### config.mk
export PLATFORM = ihp-sg13g2
export DESIGN_NAME = fc_layer_seq_flat
export DESIGN_NICKNAME = d
export VERILOG_FILES = /design/src/rtl/fc_layer_seq_if.sv /design/src/rtl/fc_layer_seq.sv /design/src/flat_wrapper.sv
export SDC_FILE = /design/constraint.sdc
export NUM_CORES = 2
export LEC_CHECK = 0
export ABC_AREA = 1
export BUFFER_PORTS_ARGS = -buffer_cell sg13g2_buf_2
export CAP_MARGIN = 20
export CORE_AREA = 35 35 505 508
export CTS_BUF_LIST = sg13g2_buf_2
export DETAILED_ROUTE_END_ITERATION = 8
export DIE_AREA = 0 0 540 543
export PLACE_DENSITY = 0.84
export SYNTH_ARGS = -nofsm -noshare
export SYNTH_HDL_FRONTEND = slang
export SYNTH_SLANG_ARGS = --single-unit
### constraint.sdc
create_clock -name clk -period 1.6 [get_ports clk]
set_clock_uncertainty 0.15 [all_clocks]
set_input_delay 0.32 -clock clk [delete_from_list [all_inputs] [get_ports clk]]
set_output_delay 0.32 -clock clk [all_outputs]
set_load 0.005 [all_outputs]
### src/rtl/fc_layer_seq_if.sv
// Stream and bus signals of fc_layer_seq: serial activations in, x/z buses to the layer array,
// serial results out. Argmax outputs exist only with FC_LAYER_SEQ_ARGMAX_EN.
interface fc_layer_seq_if #(
    parameter int unsigned WIDTH = 8,
    parameter int unsigned IN    = 128,
    parameter int unsigned N_OUT = 10,
    parameter int unsigned ACC_W = 23
);
    localparam int unsigned IDX_W = (N_OUT > 1) ? $clog2(N_OUT) : 1;

    logic                   start;
    logic                   in_valid;
    logic                   in_ready;
    logic [WIDTH-1:0]       in_data;
    logic                   in_last;
    logic [IN*WIDTH-1:0]    x_bus;
    logic [N_OUT*ACC_W-1:0] z_bus;
    logic                   out_valid;
    logic                   out_ready;
    logic [ACC_W-1:0]       out_data;
    logic [IDX_W-1:0]       out_idx;
    logic                   out_last;
    logic                   busy;
    logic                   short_frame;
`ifdef FC_LAYER_SEQ_ARGMAX_EN
    logic [IDX_W-1:0]       argmax_idx;
    logic                   argmax_valid;

    modport master (
        input  start, in_valid, in_data, in_last, z_bus, out_ready,
        output in_ready, x_bus, out_valid, out_data, out_idx, out_last, busy, short_frame,
        output argmax_idx, argmax_valid
    );
    modport slave (
        output start, in_valid, in_data, in_last, z_bus, out_ready,
        input  in_ready, x_bus, out_valid, out_data, out_idx, out_last, busy, short_frame,
        input  argmax_idx, argmax_valid
    );
`else
    modport master (
        input  start, in_valid, in_data, in_last, z_bus, out_ready,
        output in_ready, x_bus, out_valid, out_data, out_idx, out_last, busy, short_frame
    );
    modport slave (
        output start, in_valid, in_data, in_last, z_bus, out_ready,
        input  in_ready, x_bus, out_valid, out_data, out_idx, out_last, busy, short_frame
    );
`endif
endinterface

### src/rtl/fc_layer_seq.sv
// Sequencer for a combinational FC layer array: load activations, settle, snapshot, drain.
// Optional registered argmax of the snapshot when FC_LAYER_SEQ_ARGMAX_EN is defined.
module fc_layer_seq #(
    parameter int unsigned WIDTH  = 8,
    parameter int unsigned IN     = 128,
    parameter int unsigned N_OUT  = 10,
    parameter int unsigned ACC_W  = 23,
    parameter int unsigned SETTLE = 2
) (
    input logic         clk,
    input logic         rst_n,
    fc_layer_seq_if.master bus
);
    localparam int unsigned CNT_W = $clog2(IN + 1);
    localparam int unsigned IDX_W = (N_OUT > 1) ? $clog2(N_OUT) : 1;

    localparam logic [2:0] StIdle    = 3'd0;
    localparam logic [2:0] StLoad    = 3'd1;
    localparam logic [2:0] StSettle  = 3'd2;
    localparam logic [2:0] StCapture = 3'd3;
    localparam logic [2:0] StDrain   = 3'd4;

    logic [2:0]             state_q, state_d;
    logic [CNT_W-1:0]       cnt_q;
    logic [3:0]             timer_q;
    logic [IDX_W-1:0]       idx_q;
    logic [IN*WIDTH-1:0]    buf_q;
    logic [N_OUT*ACC_W-1:0] snap_q;
    logic                   short_q;

    logic accept, last_word, out_fire, idx_end;

    assign accept    = (state_q == StLoad) && bus.in_valid;
    assign last_word = (cnt_q == CNT_W'(IN - 1));
    assign out_fire  = (state_q == StDrain) && bus.out_ready;
    assign idx_end   = (idx_q == IDX_W'(N_OUT - 1));

    always_comb begin
        state_d = state_q;
        unique case (state_q)
            StIdle:    if (bus.start) state_d = StLoad;
            StLoad:    if (accept && (last_word || bus.in_last)) state_d = StSettle;
            StSettle:  if (timer_q == 4'(SETTLE - 1)) state_d = StCapture;
            StCapture: state_d = StDrain;
            StDrain:   if (out_fire && idx_end) state_d = StIdle;
            default:   state_d = StIdle;
        endcase
    end

    always_ff @(posedge clk or negedge rst_n) begin
        if (!rst_n) begin
            state_q <= StIdle;
            cnt_q   <= '0;
            timer_q <= '0;
            idx_q   <= '0;
            buf_q   <= '0;
            snap_q  <= '0;
            short_q <= 1'b0;
        end else begin
            state_q <= state_d;
            case (state_q)
                StIdle: begin
                    if (bus.start) begin
                        buf_q   <= '0;
                        short_q <= 1'b0;
                        cnt_q   <= '0;
                    end
                end
                StLoad: begin
                    timer_q <= '0;
                    if (accept) begin
                        buf_q[cnt_q*WIDTH +: WIDTH] <= bus.in_data;
                        cnt_q                       <= cnt_q + CNT_W'(1);
                        if (bus.in_last && !last_word) short_q <= 1'b1;
                    end
                end
                StSettle: timer_q <= timer_q + 4'd1;
                StCapture: begin
                    snap_q <= bus.z_bus;
                    idx_q  <= '0;
                end
                StDrain: begin
                    if (out_fire) idx_q <= idx_end ? '0 : idx_q + IDX_W'(1);
                end
                default: ;
            endcase
        end
    end

    assign bus.in_ready    = (state_q == StLoad);
    assign bus.x_bus       = buf_q;
    assign bus.out_valid   = (state_q == StDrain);
    assign bus.out_data    = snap_q[idx_q*ACC_W +: ACC_W];
    assign bus.out_idx     = idx_q;
    assign bus.out_last    = (state_q == StDrain) && idx_end;
    assign bus.busy        = (state_q != StIdle);
    assign bus.short_frame = short_q;

`ifdef FC_LAYER_SEQ_ARGMAX_EN
    logic [IDX_W-1:0] am_idx_d, am_idx_q;
    logic [ACC_W-1:0] am_max;
    logic             am_valid_q;

    // Strict > keeps the lowest index on ties; z_bus equals the snapshot being latched.
    always_comb begin
        am_idx_d = '0;
        am_max   = bus.z_bus[0 +: ACC_W];
        for (int j = 1; j < int'(N_OUT); j++) begin
            if (bus.z_bus[j*ACC_W +: ACC_W] > am_max) begin
                am_max   = bus.z_bus[j*ACC_W +: ACC_W];
                am_idx_d = IDX_W'(j);
            end
        end
    end

    always_ff @(posedge clk or negedge rst_n) begin
        if (!rst_n) begin
            am_idx_q   <= '0;
            am_valid_q <= 1'b0;
        end else begin
            am_valid_q <= (state_q == StCapture);
            if (state_q == StCapture) am_idx_q <= am_idx_d;
        end
    end

    assign bus.argmax_idx   = am_idx_q;
    assign bus.argmax_valid = am_valid_q;
`endif
endmodule

### src/flat_wrapper.sv
// flat-port wrapper written by rule: the top's interface ports become plain ports
module fc_layer_seq_flat 
#(
    parameter int unsigned WIDTH  = 8,
    parameter int unsigned IN     = 128,
    parameter int unsigned N_OUT  = 10,
    parameter int unsigned ACC_W  = 23,
    parameter int unsigned SETTLE = 2
)
  (clk, rst_n, bus_start, bus_in_valid, bus_in_data, bus_in_last, bus_z_bus, bus_out_ready, bus_in_ready, bus_x_bus, bus_out_valid, bus_out_data, bus_out_idx, bus_out_last, bus_busy, bus_short_frame);
  fc_layer_seq_if #(.WIDTH(WIDTH), .IN(IN), .N_OUT(N_OUT), .ACC_W(ACC_W)) bus_i ();
  input logic clk;
  input logic rst_n;
  input wire logic [$bits(bus_i.start)-1:0] bus_start;
  input wire logic [$bits(bus_i.in_valid)-1:0] bus_in_valid;
  input wire logic [$bits(bus_i.in_data)-1:0] bus_in_data;
  input wire logic [$bits(bus_i.in_last)-1:0] bus_in_last;
  input wire logic [$bits(bus_i.z_bus)-1:0] bus_z_bus;
  input wire logic [$bits(bus_i.out_ready)-1:0] bus_out_ready;
  output wire logic [$bits(bus_i.in_ready)-1:0] bus_in_ready;
  output wire logic [$bits(bus_i.x_bus)-1:0] bus_x_bus;
  output wire logic [$bits(bus_i.out_valid)-1:0] bus_out_valid;
  output wire logic [$bits(bus_i.out_data)-1:0] bus_out_data;
  output wire logic [$bits(bus_i.out_idx)-1:0] bus_out_idx;
  output wire logic [$bits(bus_i.out_last)-1:0] bus_out_last;
  output wire logic [$bits(bus_i.busy)-1:0] bus_busy;
  output wire logic [$bits(bus_i.short_frame)-1:0] bus_short_frame;
  assign bus_i.start = bus_start;
  assign bus_i.in_valid = bus_in_valid;
  assign bus_i.in_data = bus_in_data;
  assign bus_i.in_last = bus_in_last;
  assign bus_i.z_bus = bus_z_bus;
  assign bus_i.out_ready = bus_out_ready;
  assign bus_in_ready = bus_i.in_ready;
  assign bus_x_bus = bus_i.x_bus;
  assign bus_out_valid = bus_i.out_valid;
  assign bus_out_data = bus_i.out_data;
  assign bus_out_idx = bus_i.out_idx;
  assign bus_out_last = bus_i.out_last;
  assign bus_busy = bus_i.busy;
  assign bus_short_frame = bus_i.short_frame;
  fc_layer_seq #(.WIDTH(WIDTH), .IN(IN), .N_OUT(N_OUT), .ACC_W(ACC_W), .SETTLE(SETTLE)) u_core (.clk(clk), .rst_n(rst_n), .bus(bus_i));
endmodule
### Yosys cells after proc, flatten, opt, wreduce, memory -nomap -nowiden

Cells that the tools add are included.

| word-level totals | value |
|---|---|
| flip-flop bits (word level) | 1274 |
| input port bits | 244 |
| output and inout bits | 1056 |
| word-level logic and storage cells | 66 |

| operators by class | value |
|---|---|
| add/subtract/negate cells | 4 |
| multiply operators | 1 |
| equal/unequal tests | 14 |
| shift operators | 3 |
| muxes and demuxes | 20 |
| reductions and logical operators | 17 |

Operators with widths:

| cell | number |
|---|---|
| $mux 1024 | 2 |
| $pmux 1024 s2 | 1 |
| $bwmux 1024 | 1 |
| $shift 8x34->1024 const A | 1 |
| $shiftx 8x34->1024 | 1 |
| $shiftx 230x10->23 | 1 |
| $neg 11->34 | 1 |
| $mux 8 | 2 |
| $pmux 4 s2 | 2 |
| $pmux 8 s2 | 1 |
| $pmux 3 s5 | 1 |
| $mux 3 | 4 |
| $ne 2x1->1 const B | 6 |
| $mul 4x5->9 const B | 1 |
| $add 4x1->4 const B | 2 |
| $add 8x1->8 const B | 1 |
| $eq 8x7->1 const B | 1 |
| $mux 4 | 2 |
| $reduce_and 4->1 | 2 |
| $eq 3x2->1 const B | 2 |
| $logic_and 1x1->1 | 6 |
| $reduce_bool 2->1 | 3 |
| $eq 4x1->1 const B | 1 |
| $eq 4x4->1 const B | 1 |
| other kinds (11) | 13 |

### Depth between registers and ports, before layout

| logic depth | value |
|---|---|
| depth in word-level cells | 6 |
| gate-level depth with buffers | 17 |
| mapped depth without buffers | 11 |

### Worst setup path after synthesis

No wires, ideal clock.

| path | value |
|---|---|
| path kind | flip-flop to flip-flop |
| from | register u_core.cnt_q[0] |
| to | register u_core.buf_q[723], in the netlist u_core.bus.x_bus[723] |
| library setup time | 0.117 ns |
| arrival time | 1.465 ns |
| required time | 1.333 ns |
| path slack | -0.132 ns |
| stages on the path, launching flop included | 17 |
| buffers on the path | 7 |
| clock period less this slack | 1.732 ns |
| cells stage by stage | dfrbpq_1 buf_16 nor2_2 nand3_1 buf_4 nor3_2 nand3_1 a21oi_2 buf_8 nand2_2 buf_8 buf_16 buf_16 a21oi_2 buf_8 nand2_2 nand2_1 |

| on the way | value |
|---|---|
| longest elaborated chain between the ends | 5 |
| elaborated cells between the ends (all ways) | 6 |
| those cells by class | add/sub: 1; shift: 2; mux: 3 |

Ends and longest elaborated chain:

| what | line | text |
|---|---|---|
| start, declared | fc_layer_seq.sv:24 | `logic [CNT_W-1:0] cnt_q;` |
| start signal, assigned | fc_layer_seq.sv:73 | `cnt_q <= cnt_q + CNT_W'(1);` |
| $neg 11->34 * | fc_layer_seq.sv:72 | `buf_q[cnt_q*WIDTH +: WIDTH] <= bus.in_data;` |
| $shiftx 8x34->1024 or $shift 8x34->1024 (tied branches) | fc_layer_seq.sv:72 |  |
| $bwmux 1024 * | fc_layer_seq.sv:72 |  |
| $mux 1024 * | fc_layer_seq.sv:71 | `if (accept) begin` |
| $pmux 1024 s2 * | fc_layer_seq.sv:61 | `case (state_q)` |
| end signal, assigned by index | fc_layer_seq.sv:72 |  |
| end, declared | fc_layer_seq.sv:27 | `logic [IN*WIDTH-1:0] buf_q;` |

Mark *: on every way between the ends. The rest lies on a longest branch, timed or not. The select of a mux whose other input is x is not followed.
A chain may end at the register's enable or synchronous reset.

### Final worst setup path

| path | value |
|---|---|
| from | register u_core.idx_q[0], in the netlist u_core.bus.out_idx[0] |
| to | output bus_out_data[19] |

| on the way | value |
|---|---|
| longest elaborated chain between the ends | 2 |

Ends and longest elaborated chain:

| what | line | text |
|---|---|---|
| start, declared | fc_layer_seq.sv:26 | `logic [IDX_W-1:0] idx_q;` |
| start signal, assigned | fc_layer_seq.sv:83 | `if (out_fire) idx_q <= idx_end ? '0 : idx_q + IDX_W'(1);` |
| $mul 4x5->9 | fc_layer_seq.sv:93 | `assign bus.out_data = snap_q[idx_q*ACC_W +: ACC_W];` |
| $shiftx 230x10->23 | fc_layer_seq.sv:93 |  |
| end, declared | flat_wrapper.sv:23 | `output wire logic [$bits(bus_i.out_data)-1:0] bus_out_data;` |

Every way passes these cells.

==> impl_summary.log <==
[metrics] maximum buffer depth of the clock tree: 4
[metrics] area of combinational cells with multiple inputs: 0.0468 mm^2
[metrics] routed via count: about 76000
[metrics] Die Y-Extent: 543 um
[metrics] top-level port count: 1300
[metrics] Reg power frac: between 40% and 50%
[metrics] Total Power Consumption: 122 mW
[metrics] portion of the post-synthesis area used by sequential elements: ~55%
[metrics] internal power summed over all cells: 78.2 mW
[metrics] drt first pass iters: 6
[metrics] startpoint type of the worst setup path: flop
[metrics] headroom to the max-slew limit: 80.6%
[metrics] nets in the synthesized netlist: 7197
[metrics] number of distinct library cell variants in the gate-level netlist after synthesis: 31
[metrics] Worst Hold Launch: u_core.bus.x_bus[563]
[metrics] final global-route overflow total: 0
[metrics] max-fanout violation count: 1
[metrics] worst hold path stage count: 2
[metrics] number of global-route vias before repair: 67100
[metrics] HPWL after detailed placement: 324000 um
[metrics] Reg-to-Reg Start: u_core.cnt_q[1]
[metrics] Residual DRC: 0
[metrics] count of yosys warnings during synthesis: 1
[metrics] count of routing violations after the opening detailed-route iteration: 10300
[metrics] cells along the critical path: buf_16 > buf_1 > nand2_2 > inv_4 > buf_1 > buf_4 > nand2_1 > nand3_1 > nand3_1 > o21ai_1 > buf_2
[metrics] initial standard-cell utilization of the core: 51.9%
[metrics] Metal3 layer usage reported by global route: 30.6%
[metrics] first-pass GRT wire length: 635000 um
[metrics] max-slew violation count: 0
[metrics] Max stage delay on crit path: 240 ps
[metrics] highest-utilization routing layer at the global route stage: Metal2
[metrics] antenna violations before repair: 2
[metrics] number of fillers in the final layout: approximately 7700
[metrics] Post-Syn Instances: between 6000 and 7000
[metrics] Final Hold Violating Endpoints: 0
[metrics] antenna violation net count after detailed routing: 0
[metrics] GR Layer Usage Metal4: 5.00%
[metrics] fraction of final layout cells sized beyond drive strength 1: around 42%
[metrics] CTS tree: done
[metrics] max frequency: 0.348 GHz
[metrics] P&R area growth vs syn: 42.0%
[metrics] worst slack, placed: -583 ps
[metrics] Core Area: 0.220 mm^2
[metrics] slew of the pin with the lowest slew margin: about 490 ps
[metrics] CTS H-tree depth: 6
[metrics] Power Dens Cells: 749 mW/mm^2
[metrics] Max IR drop VDD: 18.6 mV
[metrics] global-route total usage across every layer: 19.6%
[metrics] number of clock buffers inserted by TritonCTS: 375
[metrics] Sw Share: 35.7%
[metrics] kind of cell with the highest combined delay on the critical path: buffers and inverters
[metrics] placement row count: roughly 120
[metrics] end point of the worst hold path: u_core.bus.x_bus[563]
[metrics] final std cells w/o fill: 10500
[metrics] clock period minus worst slack: 2870 ps
[metrics] max-cap viol count: 0
[metrics] worst path setup slack after routing: -1270 ps
[metrics] synthesized area per cell: between 15 and 20 um^2
[metrics] cell with the largest stage delay on the worst path: sg13g2_dfrbpq_2
[metrics] total wire length after detailed routing: 516000 um
[metrics] weighted congestion at the end of routability-driven global placement: about 0.66
[metrics] fin crit share: 180%
[metrics] data arrival time of the worst path: 2400 ps
[metrics] tap cell instance count: 0
[metrics] library cell used as clock root buffer: sg13g2_buf_2
[metrics] Final Setup Violations: roughly 2300
[metrics] commonest non-fill, non-tap cell in the layout: sg13g2_buf_2
[metrics] net switching power: 43.4 mW
[metrics] Reg clk slew, reported paths: 80 ps
[metrics] netlist area before placement: between 0.1 and 0.15 mm^2
[metrics] violations in the final reports: max-fanout violations, negative setup slack
[metrics] total leakage power: 5440 nW
[metrics] WP buf/inv: 6
[metrics] number of nets in the final layout: roughly 11000
[metrics] endpoint of the worst register-to-register path: u_core.bus.x_bus[803]
[metrics] setup slack of the most critical reg-to-reg path: -740 ps
[metrics] die area: 0.293 mm^2
[metrics] flip-flop and latch area: 0.0625 mm^2
[metrics] average wire per standard cell: between 40 and 50 um
[metrics] worst-skew pair later-pin latency: 950 ps
[metrics] count of cells along the worst register-to-register path: 18
[metrics] cell count after placement: 9268
[metrics] number of buffers inserted by port buffering: 1299
[metrics] Worst EP required: 1130 ps
[metrics] commonest cells after routing, fill and taps aside: sg13g2_buf_2 (2122), sg13g2_nand2_1 (1807), sg13g2_dfrbpq_1 (1246)
[metrics] Via-to-Cell Ratio: 7.21
[metrics] kind of path behind the tightest hold check: flop to flop
[metrics] pin count of the biggest net entering global routing: 17
[metrics] biggest fanout along the worst timing path: 7
[metrics] Comb power frac: 46.9%
[metrics] Metal2 usage: between 40% and 50%
[metrics] Clk network pwr share: approximately 13%
[metrics] Die W: 540 um
[metrics] nature of the critical path endpoint: primary output
[metrics] final total negative setup slack: -665240 ps
[metrics] start-to-end type of the worst setup path: flop to primary output
[metrics] run status: finished, violations left
[metrics] flip-flop and latch count after synthesis: 1274
[metrics] clock sinks: between 1000 and 1500
[metrics] RSZ-0062 raised after global routing: true
[metrics by stage]
step / cell area [um^2] / util, % / hold WS (ps)
3_5_place_dp: 138000 / 62.7 / 133
4_1_cts: 156000 / 71.0 / 24.3
5_1_grt: 162000 / 73.7 / -20.9
3_3_place_gp: 138000 / 62.7 / 126
6_report: 162000 / 73.7 / 149
2_1_floorplan: 116000 / - / 115
[routing by layer]
metal,vias to the layer above,part of all wire [%],wire (um)
Metal5,-,2.3,11900
Metal4,809,17,88300
Metal3,8883,41,210000
Metal2,36100,40,206000
Metal1,30200,-,-
[cell type report]
| class | instances | area share (%) |
|---|---|---|
| antenna | 2 | 0.00671 |
| clock buffer | 401 | 2.24 |
| clock inverter | 156 | 0.547 |
| inverter | 141 | 0.605 |
| multi-input combinational | 4868 | 28.8 |
| sequential | 1274 | 38.5 |
| timing repair buffer | 3701 | 29.3 |
[cell families (layout without fill, tap and decap cells)]
kind of cell           Yosys count  in the layout  share of synthesized area (%)
other                            0              2                              0
AO/OA/AOI/OAI                  363            363                           3.11
flip-flops                    1274           1274                           54.6
buffers and inverters          811           4399                           8.79
XOR/XNOR                         2              2                         0.0254
AND/OR/NAND/NOR               4296           4296                           30.2
multiplexers                   207            207                           3.29
[synth_stat cells]
library cell / instances / area [um^2]
sg13g2_buf_2: 166 / 1510
sg13g2_nor3_1: 371 / 3370
sg13g2_a21oi_1: 179 / 1620
sg13g2_nor2_2: 87 / 947
sg13g2_nand4_1: 74 / 806
sg13g2_inv_4: 13 / 142
sg13g2_buf_16: 13 / 590
sg13g2_xnor2_1: 2 / 29.0
sg13g2_nor4_2: 1 / 21.8
sg13g2_a22oi_1: 12 / 130
sg13g2_nor2_1: 210 / 1520
sg13g2_nand3_1: 517 / 4690
sg13g2_nand2b_1: 108 / 980
sg13g2_nor3_2: 4 / 65.3
sg13g2_mux2_1: 207 / 3760
sg13g2_a21o_1: 2 / 25.4
sg13g2_a21oi_2: 42 / 610
sg13g2_nand2_2: 161 / 1750
sg13g2_buf_8: 138 / 3260
sg13g2_buf_1: 178 / 1290
sg13g2_and2_1: 2 / 18.1
sg13g2_o21ai_1: 128 / 1160
sg13g2_inv_2: 11 / 79.8
sg13g2_nand2_1: 2692 / 19500
sg13g2_inv_1: 117 / 637
sg13g2_nor4_1: 17 / 185
sg13g2_buf_4: 175 / 2540
sg13g2_nor2b_2: 36 / 457
sg13g2_nand2b_2: 1 / 14.5
sg13g2_nor2b_1: 15 / 136
sg13g2_dfrbpq_1: 1274 / 62400
[worst max-delay path by stage]
stage                               start                     to  slack (ps)  cells after the start
global route        u_core.bus.out_idx[0]       bus_out_data[10]       -1510                     11
finish              u_core.bus.out_idx[0]       bus_out_data[19]       -1270                     11
detailed placement              bus_start  u_core.bus.x_bus[257]        -580                     14
CTS                 u_core.bus.out_idx[0]       bus_out_data[15]       -1000                     10
floorplan                 u_core.cnt_q[0]  u_core.bus.x_bus[723]        -120                     16
global placement                bus_start  u_core.bus.x_bus[602]        -580                     15
[worst min-delay path, cell delays in order, from the launching register on]
cell and delay (ps):
sg13g2_dfrbpq_1 180, sg13g2_nand2_1 40, sg13g2_nand2_1 40
[power by group through the flow]
stage               logic, mW  registers, mW  clock network (mW)
CTS                      47.7           48.4                13.4
global route             58.4           48.9                16.1
finish                   57.0           49.0                15.6
detailed placement       39.6           49.1                   0
floorplan                22.7           48.6                   0
global placement         38.4           48.9                   0
[state kept, by name, indices dropped and copies added (netlist names)]
signal and cells:
u_core.bus.out_idx 4, u_core.bus.x_bus 1024, u_core.bus.short_frame 1, u_core.timer_q 4, u_core.cnt_q 8, u_core.snap_q 230, u_core.state_q 3
[repair_timing]
action / 4_1_cts / 5_1_grt
hold buffers: 484 / 4
setup buffers: 149 / 138
endpoints found under the setup margin: 2172 / 2189
resized for setup: 671 / 857
pin swaps: 172 / 222
endpoints found under the hold margin: 1351 / 21
No activity file was read; power rests on OpenSTA's default activity.
